==> src/rtl/uart_pkg.sv <==
// Shared UART frame constants, dump FSM state type and bit-period helper.
// The CHK state exists only when DUMP_CHKSUM_EN is defined.
package uart_pkg;

  localparam logic        START_BIT  = 1'b0;
  localparam logic        STOP_BIT   = 1'b1;
  localparam int unsigned DATA_BITS  = 8;
  localparam int unsigned FRAME_BITS = DATA_BITS + 2;

  typedef enum logic [2:0] {
    StIdle,
    StFetch,
    StWait,
    StStart,
    StData,
    StStop,
    StNext
`ifdef DUMP_CHKSUM_EN
    ,
    StChk
`endif
  } state_e;

  // Truncating divide; callers guarantee the result is at least 2.
  function automatic int unsigned calc_div(input int unsigned clk_freq, input int unsigned baud);
    return clk_freq / baud;
  endfunction

endpackage

==> src/rtl/uart_tx_byte.sv <==
// 8N1 byte serialiser: owns the baud counter and bit shifter.
// A load in the last stop-bit cycle chains the next frame with no idle gap.
module uart_tx_byte
  import uart_pkg::*;
#(
  parameter int unsigned DIV = 4
) (
  input  logic       clk_i,
  input  logic       reset_i,
  input  logic       clr_i,
  input  logic       load_i,
  input  logic [7:0] byte_i,
  output logic       tx_o,
  output logic       busy_o,
  output logic       byte_done_o,
  output logic       near_end_o
);

  localparam int unsigned     CntW     = (DIV > 1) ? $clog2(DIV) : 1;
  localparam int unsigned     FrameLen = FRAME_BITS * DIV;
  localparam int unsigned     RemW     = $clog2(FrameLen);
  localparam logic [CntW-1:0] CntLast  = CntW'(DIV - 1);
  localparam logic [3:0]      BitLast  = 4'(FRAME_BITS - 1);

  logic                 busy_q, busy_d;
  logic                 tx_q, tx_d;
  logic [CntW-1:0]      cnt_q, cnt_d;
  logic [3:0]           bit_q, bit_d;
  logic [DATA_BITS:0]   shift_q, shift_d;
  logic [RemW-1:0]      rem_q, rem_d;
  logic                 bit_end;

  assign bit_end     = busy_q && (cnt_q == CntLast);
  assign byte_done_o = bit_end && (bit_q == BitLast);
  // Two cycles of frame left: lets the word fetch overlap the tail of the stop bit.
  assign near_end_o  = busy_q && (rem_q == RemW'(2));
  assign tx_o        = tx_q;
  assign busy_o      = busy_q;

  always_comb begin
    busy_d  = busy_q;
    tx_d    = tx_q;
    cnt_d   = cnt_q;
    bit_d   = bit_q;
    shift_d = shift_q;
    rem_d   = rem_q;
    if (clr_i) begin
      busy_d = 1'b0;
      tx_d   = STOP_BIT;
    end else if (load_i && (!busy_q || byte_done_o)) begin
      busy_d  = 1'b1;
      tx_d    = START_BIT;
      shift_d = {STOP_BIT, byte_i};
      cnt_d   = '0;
      bit_d   = '0;
      rem_d   = RemW'(FrameLen - 1);
    end else if (busy_q) begin
      rem_d = rem_q - RemW'(1);
      if (bit_end) begin
        cnt_d = '0;
        if (bit_q == BitLast) begin
          busy_d = 1'b0;
        end else begin
          bit_d   = bit_q + 4'd1;
          tx_d    = shift_q[0];
          shift_d = {STOP_BIT, shift_q[DATA_BITS:1]};
        end
      end else begin
        cnt_d = cnt_q + CntW'(1);
      end
    end
  end

  always_ff @(posedge clk_i or posedge reset_i) begin
    if (reset_i) begin
      busy_q  <= 1'b0;
      tx_q    <= STOP_BIT;
      cnt_q   <= '0;
      bit_q   <= '0;
      shift_q <= '1;
      rem_q   <= '0;
    end else begin
      busy_q  <= busy_d;
      tx_q    <= tx_d;
      cnt_q   <= cnt_d;
      bit_q   <= bit_d;
      shift_q <= shift_d;
      rem_q   <= rem_d;
    end
  end

endmodule

==> src/rtl/mem_dump_tx.sv <==
// Memory dump transmitter: fetches 32-bit words and sends them LSB byte first over 8N1.
// Define DUMP_CHKSUM_EN to append a modulo-256 checksum byte after the last word.
module mem_dump_tx
  import uart_pkg::*;
#(
  parameter int unsigned CLK_FREQ = 10_000_000,
  parameter int unsigned BAUD     = 128_000,
  parameter int unsigned ADR_W    = 14
) (
  input  logic             clk_i,
  input  logic             reset_i,
  input  logic             start_i,
  input  logic             abort_i,
  input  logic [ADR_W-1:0] base_adr_i,
  input  logic [ADR_W:0]   word_cnt_i,
  output logic             mem_ren_o,
  output logic [ADR_W-1:0] mem_adr_o,
  input  logic [31:0]      mem_dat_i,
  output logic             tx_o,
  output logic             busy_o,
  output logic             done_o
);

  localparam int unsigned  DIV     = calc_div(CLK_FREQ, BAUD);
  localparam logic [ADR_W:0] OneWord = (ADR_W + 1)'(1);

  state_e           state_q, state_d;
  logic [ADR_W-1:0] adr_q, adr_d;
  logic [ADR_W:0]   left_q, left_d;
  logic [31:0]      word_q, word_d;
  logic [1:0]       idx_q, idx_d;
  logic             done_q, done_d;
`ifdef DUMP_CHKSUM_EN
  logic [7:0]       sum_q, sum_d;
`endif

  logic             load;
  logic [7:0]       load_byte;
  logic             kill;
  logic             tx_busy;
  logic             byte_done;
  logic             near_end;

  assign kill = abort_i && (state_q != StIdle);

  always_comb begin
    state_d   = state_q;
    adr_d     = adr_q;
    left_d    = left_q;
    word_d    = word_q;
    idx_d     = idx_q;
    done_d    = 1'b0;
    load      = 1'b0;
    load_byte = word_q[7:0];
`ifdef DUMP_CHKSUM_EN
    sum_d     = sum_q;
`endif
    unique case (state_q)
      StIdle: begin
        if (start_i && !done_q && !tx_busy) begin
          if (word_cnt_i != '0) begin
            adr_d   = base_adr_i;
            left_d  = word_cnt_i;
            state_d = StFetch;
`ifdef DUMP_CHKSUM_EN
            sum_d   = '0;
`endif
          end else begin
`ifdef DUMP_CHKSUM_EN
            load      = 1'b1;
            load_byte = '0;
            sum_d     = '0;
            state_d   = StChk;
`else
            done_d    = 1'b1;
`endif
          end
        end
      end
      StFetch: state_d = StWait;
      StWait: begin
        word_d  = mem_dat_i;
        idx_d   = '0;
        state_d = StStart;
      end
      StStart: begin
        load    = 1'b1;
        word_d  = {8'h00, word_q[31:8]};
`ifdef DUMP_CHKSUM_EN
        sum_d   = sum_q + word_q[7:0];
`endif
        state_d = StData;
      end
      StData: begin
        if (byte_done) begin
          load   = 1'b1;
          word_d = {8'h00, word_q[31:8]};
          idx_d  = idx_q + 2'd1;
`ifdef DUMP_CHKSUM_EN
          sum_d  = sum_q + word_q[7:0];
`endif
          if (idx_q == 2'd2) state_d = StStop;
        end
      end
      // Byte 3 is in flight; decide early so only two idle cycles separate words.
      StStop: begin
        if (left_q != OneWord) begin
          if (near_end) begin
            left_d  = left_q - OneWord;
            state_d = StNext;
          end
        end else if (byte_done) begin
`ifdef DUMP_CHKSUM_EN
          load      = 1'b1;
          load_byte = sum_q;
          state_d   = StChk;
`else
          done_d    = 1'b1;
          state_d   = StIdle;
`endif
        end
      end
      StNext: begin
        adr_d   = adr_q + 1'b1;
        state_d = StFetch;
      end
`ifdef DUMP_CHKSUM_EN
      StChk: begin
        if (byte_done) begin
          done_d  = 1'b1;
          state_d = StIdle;
        end
      end
`endif
      default: state_d = StIdle;
    endcase
    if (kill) begin
      state_d = StIdle;
      done_d  = 1'b0;
      load    = 1'b0;
    end
  end

  always_ff @(posedge clk_i or posedge reset_i) begin
    if (reset_i) begin
      state_q <= StIdle;
      adr_q   <= '0;
      left_q  <= '0;
      word_q  <= '0;
      idx_q   <= '0;
      done_q  <= 1'b0;
`ifdef DUMP_CHKSUM_EN
      sum_q   <= '0;
`endif
    end else begin
      state_q <= state_d;
      adr_q   <= adr_d;
      left_q  <= left_d;
      word_q  <= word_d;
      idx_q   <= idx_d;
      done_q  <= done_d;
`ifdef DUMP_CHKSUM_EN
      sum_q   <= sum_d;
`endif
    end
  end

  uart_tx_byte #(
    .DIV (DIV)
  ) u_tx (
    .clk_i       (clk_i),
    .reset_i     (reset_i),
    .clr_i       (kill),
    .load_i      (load),
    .byte_i      (load_byte),
    .tx_o        (tx_o),
    .busy_o      (tx_busy),
    .byte_done_o (byte_done),
    .near_end_o  (near_end)
  );

  assign mem_ren_o = (state_q == StFetch);
  assign mem_adr_o = adr_q;
  assign busy_o    = (state_q != StIdle) || done_q;
  assign done_o    = done_q;

endmodule

==> config.mk <==
export PLATFORM = asap7
export DESIGN_NAME = mem_dump_tx
export DESIGN_NICKNAME = d
export VERILOG_FILES = /design/src/rtl/uart_pkg.sv /design/src/rtl/uart_tx_byte.sv /design/src/rtl/mem_dump_tx.sv
export SDC_FILE = /design/constraint.sdc
export NUM_CORES = 1
export LEC_CHECK = 0
export BUFFER_PORTS_ARGS = -buffer_cell BUFx4_ASAP7_75t_R
export CELL_PAD_IN_SITES_DETAIL_PLACEMENT = 0
export CELL_PAD_IN_SITES_GLOBAL_PLACEMENT = 1
export CORE_MARGIN = 1.5
export CORE_UTILIZATION = 47
export CORNER = BC
export DETAILED_ROUTE_END_ITERATION = 10
export PLACE_DENSITY = 0.93
export SETUP_SLACK_MARGIN = 5.0
export SLEW_MARGIN = 20
export SYNTH_ARGS = -nofsm -noshare
export SYNTH_HDL_FRONTEND = slang
export SYNTH_SLANG_ARGS = --single-unit
==> constraint.sdc <==
# times in ps, capacitances in fF
create_clock -name clk_i -period 300 [get_ports clk_i]
set_input_delay 15 -clock clk_i [delete_from_list [all_inputs] [get_ports clk_i]]
set_output_delay 15 -clock clk_i [all_outputs]
set_load 0.5 [all_outputs]
# --- Word-level counts from Yosys, hierarchy flattened ---
# Index checks and enable logic that the tools add are counted.
# Widths: inputs -> output; s select.
classes:
  addsub: 6
  eq_ne: 24
  muxes: 52
  n_bitwise: 1
  n_reduce_logical: 30
ops:
  columns: ["operator", "count"]
  rows:
  - ["$pmux 32 s3", 1]
  - ["$mux 15", 4]
  - ["$mux 9", 4]
  - ["$mux 32", 1]
  - ["$pmux 15 s2", 1]
  - ["$mux 14", 2]
  - ["$pmux 14 s2", 1]
  - ["$mux 3", 8]
  - ["$mux 7", 3]
  - ["$pmux 3 s7", 1]
  - ["$mux 10", 2]
  - ["$mux 1", 16]
  - ["$mux 4", 4]
  - ["$ne 15x1->1 const B", 1]
  - ["$reduce_bool 15->1", 1]
  - ["$sub 15x1->15 const B", 1]
  - ["$add 14x1->14 const B", 1]
  - ["$reduce_bool 3->1", 4]
  - ["$eq 10x2->1 const B", 1]
  - ["$reduce_bool 2->1", 5]
  - ["$sub 10x1->10 const B", 1]
  - ["$eq 3x3->1 const B", 3]
  - ["$ne 3x3->1 const B", 3]
  - ["$ne 2x2->1 const B", 4]
  - ["other kinds (25)", 40]
word_totals:
  regBits: 99
  input_bits: 65
  wordCells: 125

# --- Depth between registers and ports, before layout ---
# Gate-level depths: netlist (run 1).
logic_depth:
  word_depth: 9
  ltp_mapped: 10
  depth_no_buf: 7

# --- Modules after synthesis ---
# Synthesis (run 1) repeated with hierarchy kept, for this count alone.
hier_totals:
  cells_unflattened: 596
  area_unflattened_um2: 86.007
by_module_without_submodules:
  columns: ["module", "instances", "cells_per_inst", "area_each_um2", "seq_area_each_um2"]
  rows:
  - ["mem_dump_tx", 1, 425, 59.909, 25.398]
  - ["uart_tx_byte", 1, 171, 26.098, 11.751]

# --- Worst setup path after synthesis (run 1) ---
# OpenSTA, ideal clock, no wires.
synth_path:
  kind: "reg-to-reg"
  from: "reg adr_q[0] (netlist: mem_adr_o[0])"
  to: "reg adr_q[13] (netlist: mem_adr_o[13])"
  setup_time_ps: 14.6
  arrival_ps: 231.3
  required_time_ps: 285.4
  slack_ps: 54.1
  stages_incl_launch_ff: 9
  n_path_buf: 1
  synth_period_minus_slack_ps: 245.9
  path_cell_list: "DFFASRHQNx1 -> BUFx6f -> OR5x1 -> OR5x1 -> OR3x2 -> OR5x1 -> INVx1 -> AO21x1 -> AO21x2"
synth_via:
  elab_chain_len: 2
synth_rtl:
  columns: ["element", "line_no", "rtl"]
  rows:
  - ["start: declaration", "mem_dump_tx.sv:28", "logic [ADR_W-1:0] adr_q, adr_d;"]
  - ["start signal: assignment", "mem_dump_tx.sv:157", "adr_q <= adr_d;"]
  - ["$add 14x1->14", "mem_dump_tx.sv:124", "adr_d = adr_q + 1'b1;"]
  - ["$pmux 14 s2", "mem_dump_tx.sv:58", "unique case (state_q)"]
# No other way between the ends.
# A chain may end at the register's enable or synchronous reset.

# --- Worst setup path after layout (run 1) ---
layout_path:
  from: "reg u_tx.rem_q[2]"
  to: "reg left_q[11]"
layout_via:
  elab_chain_len: 4
layout_rtl:
  columns: ["element", "line_no", "rtl"]
  rows:
  - ["start: declaration", "uart_tx_byte.sv:30", "logic [RemW-1:0] rem_q, rem_d;"]
  - ["start signal: assignment", "uart_tx_byte.sv:88", "rem_q <= rem_d;"]
  - ["$eq 10x2->1", "uart_tx_byte.sv:36", "assign near_end_o = busy_q && (rem_q == RemW'(2));"]
  - ["$logic_and 1x1->1", "uart_tx_byte.sv:36", null]
  - ["$ne 2x2->1 (no source line)", null, null]
  - ["$reduce_and 5->1 (no source line)", null, null]
  - ["end signal: assignment", "mem_dump_tx.sv:158", "left_q <= left_d;"]
  - ["end: declaration", "mem_dump_tx.sv:29", "logic [ADR_W:0] left_q, left_d;"]
# No other way between the ends.

==> insert_results.sql, run 1 <==
INSERT INTO impl_metrics (metric_group, metric, value, unit) VALUES
('job', 'drv.max_cap_violation_count', '0', ''),
('route', 'wl_m4', '125', 'um'),
('floorplan', 'floorplan.core_area', '170.1', 'sq um'),
('setup_path', 'critical_path_arrival', '305', 'ps'),
('setup_path', 'setup.worst_path.end_class', 'flip-flop', ''),
('yosys', 'ys_seq_area_share', '45.47', '%'),
('floorplan', 'initial_core_util', '48.05', '%'),
('power_and_ir_drop', 'powerDensity', '24080', 'nW/um^2'),
('sta', 'skew', '3.157', 'ps'),
('sta', 'setup_ws', '31.04', 'ps'),
('route', 'num_vias', '6292', ''),
('final_layout', 'area.growth.synth_to_final', '25.77', '%'),
('final_layout', 'fin_util', '60.43', '%'),
('setup_path', 'cp_cell_sequence', 'AND4x1 -> AND5x1 -> AND4x1 -> AO21x1 -> AND2x4 -> OA211x2 -> AO21x1', ''),
('final_layout', 'num_antenna_cells', '0', ''),
('floorplan', 'fp-row-count', '48', ''),
('sta', 'worstMarginPinSlew', '116.9', 'ps'),
('final_layout', 'drive_above_1_share', '33.37', '%'),
('setup_path', 'worst_r2r_path_depth', '7', ''),
('setup_path', 'critPathLaunchType', 'flip-flop', ''),
('route', 'ant_nets', '0', ''),
('route', 'wirelength', '1.696', 'mm'),
('setup_path', 'reg2reg_to', 'left_q[11]$_DFFE_PP0P_', ''),
('route', 'detailedRoute.firstIterationViolations', '223', ''),
('yosys', 'ys_warns', '1', ''),
('floorplan', 'chipHeight', '16.18', 'um'),
('worst_hold_path', 'min_path_type', 'primary input to asynchronous set/reset pin', ''),
('clock_network', 'worstSkewPairLatency', '49', 'ps'),
('global_route', 'grt_util_all_layers', '7.881', '%'),
('run_status', 'run_status', 'complete, no violations', ''),
('global_route', 'grt_pass1_wl', '2.775', 'mm'),
('sta', 'timing.max_slew.rel_slack', '63.47', '%'),
('route', 'detailedRoute.firstPassIterationCount', '4', ''),
('clock_network', 'clock-sinks', '98', ''),
('final_layout', 'fillers', '850', ''),
('yosys', 'netlist-cell-type-count', '34', ''),
('clock_network', 'tritoncts_clock_tree', 'done', ''),
('final_layout', 'area.sequential', '37.15', 'sq um'),
('clock_network', 'path_clk_slew', '21', 'ps'),
('final_layout', 'nets', '883', ''),
('route', 'detail_route.drc_violations', '0', ''),
('setup_path', 'crit_end', 'left_q[11]$_DFFE_PP0P_', ''),
('yosys', 'yosys_most_used_dff', 'DFFASRHQNx1', ''),
('setup_path', 'critical_path.reg2reg.startpoint', 'u_tx.rem_q[2]$_DFFE_PP0P_', ''),
('yosys', 'synth_top_cell_area_share', '45.47', '%'),
('route', 'route.layer.m2.wl', '583', 'um'),
('place', 'place.detailed.hpwl', '1.237', 'mm'),
('setup_path', 'crit_fanout', '22', ''),
('sta', 'final.setup.tns', '0', 'ps'),
('sta', 'post-route-period-util', '89.65', '%'),
('sta', 'maxClockFrequency', '3.718', 'GHz'),
('setup_path', 'crit_start', 'u_tx.rem_q[2]$_DFFE_PP0P_', ''),
('route', 'm3_length', '896', 'um'),
('power_and_ir_drop', 'static-leakage-power', '50.49', 'nW'),
('floorplan', 'die_area', '261.9', 'sq um'),
('setup_path', 'worst_path_largest_cell_delay', '52', 'ps'),
('setup_path', 'critical_path_required', '336', 'ps'),
('floorplan', 'boundaryPins', '83', ''),
('clock_network', 'clk_path_buf_depth', '2', ''),
('global_route', 'grt_start_max_net_pins', '33', ''),
('sta', 'final-setup-viol-count', '0', ''),
('yosys', 'flip_flop_and_latch_count_after_synthesis', '98', ''),
('sta', 'finalHoldViolations', '0', ''),
('route', 'routed_wire_length_per_instance', '1.850', 'um'),
('route', 'vias_per_std_cell', '6.862', ''),
('setup_path', 'cp_slowest_cell', 'DFFASRHQNx1', ''),
('final_layout', 'layoutNonFillerInstCount', '917', ''),
('clock_network', 'cts_root_buf', 'BUFx4', ''),
('power_and_ir_drop', 'peakVddDrop', '6.018', 'mV'),
('clock_network', 'cts_post_setup_buffers_inserted', '0', ''),
('place', 'io_buffers', '82', '');
## metal layers
| layer | global-route usage (%) | part of all wire, % | vias up |
|---|---|---|---|
| M2 | 16.88 | 34 | 3439 |
| M3 | 16.67 | 53 | 356 |
| M4 | 1.592 | 7.4 | 86 |
| M1 | - | - | 2411 |
| M5 | 3.202 | 5.4 | 0 |
| M7 | 0 | 0 | - |
| M6 | 0 | 0 | 0 |
## how the worst min path moves through the flow
stage                  start                      to  slack [ps]  cells past startpoint
2_1_floorplan  word_cnt_i[0]   left_q[0]$_DFFE_PP0P_          18                      2
3_3_place_gp   mem_dat_i[31]  word_q[31]$_DFFE_PP0P_          36                      2
3_5_place_dp   mem_dat_i[28]  word_q[28]$_DFFE_PP0P_          36                      2
4_1_cts        word_cnt_i[6]   left_q[6]$_DFFE_PP0P_         0.1                      3
5_1_grt              reset_i  word_q[22]$_DFFE_PP0P_           1                      3
6_report             reset_i  word_q[18]$_DFFE_PP0P_         0.2                      3
## placed cells by master, fill, tap and decap left out
cell type	instances
DFFASRHQNx1	98
TIEHIx1	98
BUFx4	91
BUFx2	73
INVx1	65
AO21x1	58
NAND2x1	47
AOI21x1	40
OA211x2	36
AND3x1	31
AO22x1	25
OR3x1	18
AND2x2	18
BUFx3	18
OAI21x1	15
OA21x2	12
AO32x1	12
NOR2x1	11
AND4x1	9
XNOR2x2	8
OR4x1	7
OR5x1	6
XOR2x2	4
AND5x1	3
OR2x2	3
BUFx12	3
INVx2	2
NAND3x1	1
AO221x1	1
OR3x2	1
AO21x2	1
AND2x4	1
OAI22x1	1
OR4x2	1
AOI22x1	1
INVx3	1
BUFx6f	1
## cells in the mapped netlist (15+ instances only)
master       instances
INVx1               66
OAI21x1             15
OR3x1               18
AND3x1              31
AO22x1              25
AOI21x1             40
OA211x2             36
NAND2x1             47
AND2x2              18
DFFASRHQNx1         98
AO21x1              58
BUFx2               25
## sequential cells by signal, summed over array words and instances (netlist names), 2 cells and up
register and count:
u_tx.rem_q 10, mem_adr_o 14, word_q 32, state_q 3
idx_q 2, u_tx.bit_q 4, left_q 15, u_tx.shift_q 8
u_tx.cnt_q 7
## cell type report
class / count / share of cell area [%]
repair buffers: 173 / 14.93
flip-flops and latches: 98 / 36.15
well taps: 96 / 2.724
inverters: 67 / 2.880
multi-input cells: 371 / 37.43
tie cells: 98 / 4.171
clock buffers: 13 / 1.646
clock inverters: 1 / 0.07094
## logic make-up (layout without fill, tap and decap cells)
logic type	after synthesis	count (layout)	share of synthesized area, %
simple gates	157	157	17.63
buf+inv	104	254	7.405
compound gates	202	202	27.09
xor+xnor	12	12	2.355
flops	98	98	45.47
other cells	1	98	0.05353
## metrics by stage
step                instance area (sq um)  hold WS, ps  total power (W)
floorplan                           85.95        18.41         0.001987
global placement                    95.75        35.94         0.002134
detailed placement                  95.75        36.16         0.002156
CTS                                 102.6       0.1471         0.002472
global route                        102.8        1.366         0.002559
finish                              102.8       0.1920         0.002474
## worst max-delay path, delay by kind of cell (launching register included)
family           cells  cell delay [ps]
AND/OR/NAND/NOR      4              127
flip-flops           1               52
AO/OA/AOI/OAI        3               69
## power by group
part           switching, W  internal [W]
logic              0.000590      0.000601
registers          0.000207      0.000772
clock network      0.000159      0.000145
total              0.000956       0.00152
## repair_timing
item                       CTS  global route
hold buffers                70             2
gates resized for setup      0             0
setup endpoints to repair    0             0
hold endpoints to repair    76             2
Note: power is estimated with default switching activity, not from simulation.
==> run 2, diff against run 1 <==
--- a/config.mk
+++ b/config.mk
@@ -8,7 +8,7 @@
 export BUFFER_PORTS_ARGS = -buffer_cell BUFx4_ASAP7_75t_R
 export CELL_PAD_IN_SITES_DETAIL_PLACEMENT = 0
 export CELL_PAD_IN_SITES_GLOBAL_PLACEMENT = 1
-export CORE_MARGIN = 1.5
+export CORE_MARGIN = 0.5
 export CORE_UTILIZATION = 47
 export CORNER = BC
 export DETAILED_ROUTE_END_ITERATION = 10
==> insert_results.sql, run 2 (synthesis gave the netlist of run 1 again) <==
INSERT INTO impl_metrics (metric_group, metric, value, unit) VALUES
('run_status', 'run_status', 'finished with violations', ''),
('run_status', 'violations_in_the_final_reports', 'hold timing', ''),
('clock_network', 'path_clk_slew', '21', 'ps'),
('setup_path', 'critical_path_arrival', '305', 'ps'),
('route', 'detailedRoute.firstIterationViolations', '185', ''),
('route', 'wirelength', '1.582', 'mm'),
('setup_path', 'critical_path_class', 'flip-flop to flip-flop', ''),
('route', 'detail_route.drc_violations', '0', ''),
('clock_network', 'num_cts_buffers', '9', ''),
('power_and_ir_drop', 'power_frac_comb', '47.9', '%'),
('global_route', 'grt_pass1_wl', '2.633', 'mm'),
('floorplan', 'die_width', '14.18', 'um'),
('power_and_ir_drop', 'power_switching', '0.0009520', 'W'),
('sta', 'finalHoldViolations', '2', ''),
('global_route', 'grt_util_all_layers', '10.02', '%'),
('route', 'num_vias', '6465', ''),
('place', 'gp_routability_congestion', '0.5784', ''),
('sta', 'timing_max_transition_violations_final', '0', ''),
('global_route', 'grt_start_max_net_pins', '39', ''),
('global_route', 'global_route.overflow_total', '0', ''),
('route', 'route.layer.m2.wl', '573', 'um'),
('floorplan', 'chipHeight', '14.18', 'um'),
('setup_path', 'crit_start', 'u_tx.rem_q[2]$_DFFE_PP0P_', ''),
('sta', 'final.setup.tns', '0', 'ps'),
('route', 'routed_wire_length_per_instance', '1.731', 'um'),
('sta', 'timing.max_slew.rel_slack', '53.26', '%'),
('floorplan', 'fp-row-count', '48', ''),
('setup_path', 'reg2reg_to', 'left_q[11]$_DFFE_PP0P_', ''),
('place', 'io_buffers', '82', ''),
('clock_network', 'worstSkewPairLatency', '49', 'ps'),
('final_layout', 'fin_util', '60.30', '%'),
('place', 'place.detailed.hpwl', '1.156', 'mm'),
('final_layout', 'num_antenna_cells', '0', ''),
('power_and_ir_drop', 'cellInternalPower', '0.001512', 'W'),
('floorplan', 'initial_core_util', '48.05', '%'),
('sta', 'final-setup-viol-count', '0', ''),
('setup_path', 'crit_fanout', '22', ''),
('route', 'm3_length', '832', 'um'),
('setup_path', 'critical_path_required', '336', 'ps'),
('clock_network', 'cts_max_level', '3', ''),
('clock_network', 'clock-sinks', '98', ''),
('global_route', 'most_heavily_used_metal_layer_in_global_routing', 'M2', ''),
('route', 'vias_per_std_cell', '7.073', ''),
('final_layout', 'mostFrequentLayoutCells', 'DFFASRHQNx1, TIEHIx1, BUFx4', ''),
('sta', 'skew', '3.711', 'ps'),
('final_layout', 'largest_register_ffs', '32', ''),
('global_route', 'grtUsagem2', '22.85', '%'),
('final_layout', 'area.growth.synth_to_final', '25.50', '%'),
('sta', 'worstMarginPinSlew', '149.6', 'ps'),
('final_layout', 'nets', '879', ''),
('clock_network', 'tritoncts_clock_tree', 'done', ''),
('sta', 'unrepaired_setup_endpoints_after_global_routing', 'false', ''),
('power_and_ir_drop', 'peakVddDrop', '6.289', 'mV'),
('route', 'detailedRoute.firstPassIterationCount', '4', ''),
('final_layout', 'registers.top_by_ff_count', 'word_q', ''),
('global_route', 'grtUsagem4', '1.787', '%'),
('setup_path', 'regToRegSetupSlack', '31', 'ps'),
('sta', 'final_period_minus_worst_setup_slack', '268.8', 'ps'),
('floorplan', 'floorplan.core_area', '170.1', 'sq um'),
('clock_network', 'cts_root_buf', 'BUFx4', ''),
('floorplan', 'die_area', '201.2', 'sq um'),
('setup_path', 'crit_end', 'left_q[11]$_DFFE_PP0P_', ''),
('power_and_ir_drop', 'power.share.sequential', '39.9', '%'),
('final_layout', 'drive_above_1_share', '33.13', '%'),
('setup_path', 'setup.worst_path.end_class', 'flip-flop', ''),
('clock_network', 'clk_path_buf_depth', '2', ''),
('power_and_ir_drop', 'powerDensity', '24030', 'nW/um^2'),
('route', 'wl_m4', '114', 'um'),
('sta', 'maxClockFrequency', '3.720', 'GHz'),
('clock_network', 'post_cts_resized', '0', ''),
('power_and_ir_drop', 'sw_ratio', '38.63', '%'),
('global_route', 'grt_use_m3', '21.01', '%'),
('clock_network', 'cts_post_setup_buffers_inserted', '0', ''),
('sta', 'post-route-period-util', '89.60', '%'),
('power_and_ir_drop', 'static-leakage-power', '50.23', 'nW'),
('global_route', 'first_global_vias', '6039', ''),
('setup_path', 'worst_r2r_path_depth', '7', ''),
('worst_hold_path', 'min_path_type', 'primary input to asynchronous set/reset pin', ''),
('power_and_ir_drop', 'clock_power_share', '12.3', '%'),
('route', 'ant_nets', '0', ''),
('setup_path', 'critPathLaunchType', 'flip-flop', ''),
('job', 'drv.max_cap_violation_count', '0', ''),
('floorplan', 'boundaryPins', '83', ''),
('setup_path', 'critical_path.reg2reg.startpoint', 'u_tx.rem_q[2]$_DFFE_PP0P_', ''),
('sta', 'hold_ws', '-1.906', 'ps');
==> run 2: timing repair <==
action	4_1_cts	5_1_grt
hold buffers	66	5
setup endpoints to repair	0	0
endpoints found under the hold margin	56	5
==> run 2: area by class of cell <==
class / count / area [sq um]
fillers: 867 / 67.52
multi-input cells: 371 / 38.46
flip-flops and latches: 98 / 37.15
repair buffers: 169 / 15.06
tie cells: 98 / 4.287
inverters: 67 / 2.960
well taps: 96 / 2.799
clock buffers: 14 / 1.750
clock inverters: 1 / 0.07290
==> run 2: routing by layer <==
| layer | vias up | part of all wire (%) |
|---|---|---|
| M7 | - | 0 |
| M6 | 0 | 0 |
| M5 | 0 | 3.9 |
| M4 | 86 | 7.2 |
| M3 | 367 | 53 |
| M2 | 3608 | 36 |
| M1 | 2404 | - |
==> run 2: how the worst min path moves through the flow <==
stage	to	slack, ps	start	depth (start not counted)
after detailed placement	word_q[27]$_DFFE_PP0P_	36	mem_dat_i[27]	2
after floorplan	left_q[0]$_DFFE_PP0P_	18	word_cnt_i[0]	2
final	word_q[14]$_DFFE_PP0P_	-2	reset_i	2
after global routing	word_q[15]$_DFFE_PP0P_	0.3	reset_i	2
after global placement	word_q[27]$_DFFE_PP0P_	36	mem_dat_i[27]	2
after CTS	left_q[3]$_DFFE_PP0P_	0.005	word_cnt_i[3]	3
==> run 2: power by group through the flow <==
stage | sequential (W) | combinational (W) | clock [W]
6_report | 0.000983 | 0.00118 | 0.000302
5_1_grt | 0.000998 | 0.00123 | 0.000319
4_1_cts | 0.000982 | 0.00117 | 0.000306
3_5_place_dp | 0.000997 | 0.00115 | 0
3_3_place_gp | 0.000989 | 0.00113 | 0
2_1_floorplan | 0.000958 | 0.00103 | 0
==> run 2: through the flow <==
step	instances	setup WS (ps)	area (sq um)	hold WS (ps)	power, W
global route	914	26.51	102.5	0.3285	0.002552
floorplan	671	19.55	85.95	18.41	0.001987
detailed placement	828	33.71	95.54	36.11	0.002150
CTS	909	37.91	102.2	0.004802	0.002463
finish	914	31.19	102.5	-1.906	0.002464
global placement	828	38.64	95.54	35.94	0.002120
==> run 2: critical path, cell delays in order (launching register included) <==
cell,delay [ps]
DFFASRHQNx1,52
AND4x1,32
AND5x1,32
AND4x1,26
AO21x1,31
AND2x4,34
OA211x2,27
AO21x1,11
==> run 3, diff against run 2 <==
--- a/config.mk
+++ b/config.mk
@@ -9,12 +9,14 @@
 export CELL_PAD_IN_SITES_DETAIL_PLACEMENT = 0
 export CELL_PAD_IN_SITES_GLOBAL_PLACEMENT = 1
 export CORE_MARGIN = 0.5
-export CORE_UTILIZATION = 47
+export CORE_UTILIZATION = 48
 export CORNER = BC
 export DETAILED_ROUTE_END_ITERATION = 10
-export PLACE_DENSITY = 0.93
+export PLACE_DENSITY = 0.94
 export SETUP_SLACK_MARGIN = 5.0
 export SLEW_MARGIN = 20
 export SYNTH_ARGS = -nofsm -noshare
 export SYNTH_HDL_FRONTEND = slang
+export SYNTH_HIERARCHICAL = 1
+export SYNTH_MINIMUM_KEEP_SIZE = 0
 export SYNTH_SLANG_ARGS = --single-unit
==> insert_results.sql, run 3 <==
INSERT INTO impl_metrics (metric_group, metric, value, unit) VALUES
('setup_path', 'critical_path_required', '337', 'ps'),
('sta', 'maxClockFrequency', '3.459', 'GHz'),
('sta', 'timing.max_slew.rel_slack', '49.73', '%'),
('floorplan', 'floorplan.core_area', '176.5', 'sq um'),
('global_route', 'grt_util_all_layers', '10.41', '%'),
('clock_network', 'clk_path_buf_depth', '2', ''),
('power_and_ir_drop', 'cellInternalPower', '0.001488', 'W'),
('sta', 'final-setup-viol-count', '0', ''),
('global_route', 'grt_start_max_net_pins', '68', ''),
('setup_path', 'critPathLaunchType', 'flip-flop', ''),
('run_status', 'run_status', 'complete, no violations', ''),
('power_and_ir_drop', 'peakVddDrop', '6.491', 'mV'),
('floorplan', 'die_area', '206.9', 'sq um'),
('yosys', 'synth_common_cells', 'DFFASRHQNx1, INVx1, AOI21x1, NAND2x1, AO21x1', ''),
('route', 'detailedRoute.firstIterationViolations', '157', ''),
('yosys', 'netlist-cell-type-count', '45', ''),
('yosys', 'synth_top_cell_area_share', '43.19', '%'),
('clock_network', 'tritoncts_clock_tree', 'done', ''),
('yosys', 'synth.cell_area', '86.01', 'sq um'),
('route', 'wirelength', '1.744', 'mm'),
('floorplan', 'boundaryPins', '83', ''),
('final_layout', 'fillers', '917', ''),
('worst_hold_path', 'min_path_type', 'primary input to flip-flop', ''),
('global_route', 'grt_pass1_wl', '2.884', 'mm'),
('yosys', 'ys_warns', '33', ''),
('route', 'detailedRoute.firstPassIterationCount', '4', ''),
('yosys', 'flip_flop_and_latch_count_after_synthesis', '98', ''),
('final_layout', 'area.sequential', '37.15', 'sq um'),
('floorplan', 'die_width', '14.39', 'um'),
('sta', 'unrepaired_setup_endpoints_after_global_routing', 'false', ''),
('power_and_ir_drop', 'power_switching', '0.001018', 'W'),
('sta', 'final_period_minus_worst_setup_slack', '289.1', 'ps'),
('yosys', 'ys_async_sr_fraction', '100.0', '%'),
('sta', 'post-route-period-util', '96.36', '%'),
('yosys', 'synth.area.top_cells', 'DFFASRHQNx1, AOI21x1, NAND2x1', ''),
('final_layout', 'drive_above_1_share', '39.17', '%'),
('clock_network', 'worstSkewPairLatency', '50', 'ps'),
('setup_path', 'setup.worst_path.end_class', 'flip-flop', ''),
('final_layout', 'mostFrequentLayoutCells', 'DFFASRHQNx1, TIEHIx1, BUFx4', ''),
('sta', 'skew', '3.584', 'ps'),
('place', 'place.detailed.hpwl', '1.220', 'mm'),
('place', 'pre_cts_ws', '-0.3617', 'ps'),
('clock_network', 'cts_max_level', '3', ''),
('setup_path', 'critical_path_class', 'flip-flop to flip-flop', ''),
('sta', 'hold_ws', '2.886', 'ps'),
('final_layout', 'nets', '924', ''),
('clock_network', 'path_clk_slew', '23', 'ps'),
('yosys', 'syn_inst_count', '596', ''),
('floorplan', 'fp-row-count', '49', ''),
('final_layout', 'area.growth.synth_to_final', '26.24', '%'),
('sta', 'final.setup.tns', '0', 'ps'),
('sta', 'worstMarginPinSlew', '160.9', 'ps'),
('yosys', 'most_common_cell_in_the_synthesized_netlist', 'DFFASRHQNx1', ''),
('sta', 'timing_max_transition_violations_final', '0', ''),
('route', 'vias_per_std_cell', '7.030', ''),
('final_layout', 'largest_register_ffs', '32', ''),
('setup_path', 'critical_path_arrival', '326', 'ps'),
('floorplan', 'chipHeight', '14.39', 'um'),
('route', 'detail_route.drc_violations', '0', ''),
('power_and_ir_drop', 'powerDensity', '23080', 'nW/um^2'),
('clock_network', 'clock-sinks', '98', ''),
('clock_network', 'cts_root_buf', 'BUFx4', ''),
('job', 'drv.max_cap_violation_count', '0', ''),
('yosys', 'synth_largest_area_cell', 'DFFASRHQNx1', ''),
('setup_path', 'crit_fanout', '6', ''),
('power_and_ir_drop', 'clock_power_share', '10.4', '%'),
('clock_network', 'num_cts_buffers', '9', ''),
('global_route', 'first_global_vias', '6451', ''),
('floorplan', 'initial_core_util', '48.74', '%'),
('power_and_ir_drop', 'power', '0.002506', 'W'),
('global_route', 'global_route.overflow_total', '0', ''),
('sta', 'finalHoldViolations', '0', ''),
('sta', 'setup_ws', '10.92', 'ps'),
('power_and_ir_drop', 'power_frac_comb', '49.1', '%'),
('place', 'io_buffers', '82', ''),
('final_layout', 'registers.top_by_ff_count', 'word_q', ''),
('route', 'routed_wire_length_per_instance', '1.815', 'um'),
('final_layout', 'num_antenna_cells', '0', ''),
('yosys', 'yosys_most_used_dff', 'DFFASRHQNx1', ''),
('route', 'num_vias', '6756', ''),
('route', 'ant_nets', '0', ''),
('power_and_ir_drop', 'static-leakage-power', '56.33', 'nW'),
('final_layout', 'multi_input_combinational_cell_area', '42.92', 'sq um'),
('yosys', 'ys_seq_area_share', '43.19', '%'),
('power_and_ir_drop', 'sw_ratio', '40.63', '%'),
('yosys', 'avgSynthCellArea', '0.1443', 'sq um'),
('place', 'gp_routability_congestion', '0.5688', ''),
('power_and_ir_drop', 'power.share.sequential', '40.5', '%');
## run 3: cell count changes after synthesis, sizes merged, moves of 4 or more
cell   delta
AO21     -20
OA21     +17
AO22     -11
AOI21    +10
OAI22    +10
AOI22     +9
OR3       -8
AND2      +7
NAND2     +5
OR4       +5
AND4      +4
INV       -4
OR5       -4
## run 3: layer usage
metal | wire length (um) | part of all wire (%) | track usage [%] | up-vias
M1 | - | - | - | 2556
M5 | 46 | 2.6 | 2.979 | 0
M3 | 914 | 52 | 21.56 | 428
M4 | 149 | 8.5 | 2.334 | 62
M7 | 0 | 0 | 0 | -
M6 | 0 | 0 | 0 | 0
M2 | 634 | 36 | 24.01 | 3710
## run 3: cell families (layout without fill, tap and decap cells)
| kind of cell | Yosys count | after routing | share of synthesized area [%] |
|---|---|---|---|
| AND/OR/NAND/NOR | 172 | 172 | 18.78 |
| XOR/XNOR | 9 | 9 | 1.678 |
| flip-flops | 98 | 98 | 43.19 |
| AO/OA/AOI/OAI | 218 | 218 | 29.14 |
| other | 2 | 98 | 0.1017 |
| buffers and inverters | 97 | 268 | 7.103 |
## run 3: worst paths after layout
path                                                   to                       from  cells past startpoint  slack (ps)
max in group asynchronous           u_tx/tx_o$_DFFE_PP1P_                    reset_i                      4         216
min in group asynchronous       u_tx/bit_q[2]$_DFFE_PP0P_                    reset_i                      3           3
worst max-delay path            u_tx/cnt_q[6]$_DFFE_PP0P_  u_tx/bit_q[0]$_DFFE_PP0P_                     11          11
worst max register to register  u_tx/cnt_q[6]$_DFFE_PP0P_  u_tx/bit_q[0]$_DFFE_PP0P_                     11          11
worst min-delay path               word_q[28]$_DFFE_PP0P_              mem_dat_i[28]                      4           3
worst min register to register     word_q[23]$_DFFE_PP0P_     word_q[23]$_DFFE_PP0P_                      1          39
## run 3: per-stage QoR
| stage | util, % | area, sq um | instances |
|---|---|---|---|
| global placement | 56.80 | 100.2 | 858 |
| floorplan | - | 90.40 | 692 |
| finish | 61.53 | 108.6 | 961 |
| global route | 61.53 | 108.6 | 961 |
| detailed placement | 56.80 | 100.2 | 858 |
| CTS | 61.34 | 108.2 | 958 |
## run 3: cell type report
type / count / area share [%]
Clock buffer: 9 / 0.8460
Clock inverter: 6 / 0.6580
Inverter: 63 / 2.659
Multi-Input combinational cell: 399 / 39.53
Sequential cell: 98 / 34.22
Tap cell: 98 / 2.632
Tie cell: 98 / 3.948
Timing Repair Buffer: 190 / 15.51
## run 3: critical path, stage by stage, from the launching register on
cell and delay (ps):
DFFASRHQNx1 49, INVx2 13, AND4x2 32, AND3x4 25, AND2x4 18, NAND2x2 9, AOI21x1 20, INVx2 13
AO211x2 23, OR5x1 32, XNOR2x2 23, AND2x2 14
## run 3: power by group through the flow
stage	Clock (W)	Combinational (W)	Sequential, W
after global routing	0.000278	0.00129	0.00103
after floorplan	0	0.00102	0.00100
after CTS	0.000264	0.00122	0.00101
final	0.000261	0.00123	0.00101
after global placement	0	0.00117	0.00102
after detailed placement	0	0.00119	0.00103
## run 3: timing repair
item	CTS	global route
setup endpoints to repair	9	8
cloned	0	1
hold buffers	82	1
hold endpoints to repair	65	1
resized for setup	4	4
setup buffers	3	1
pin swaps	1	3
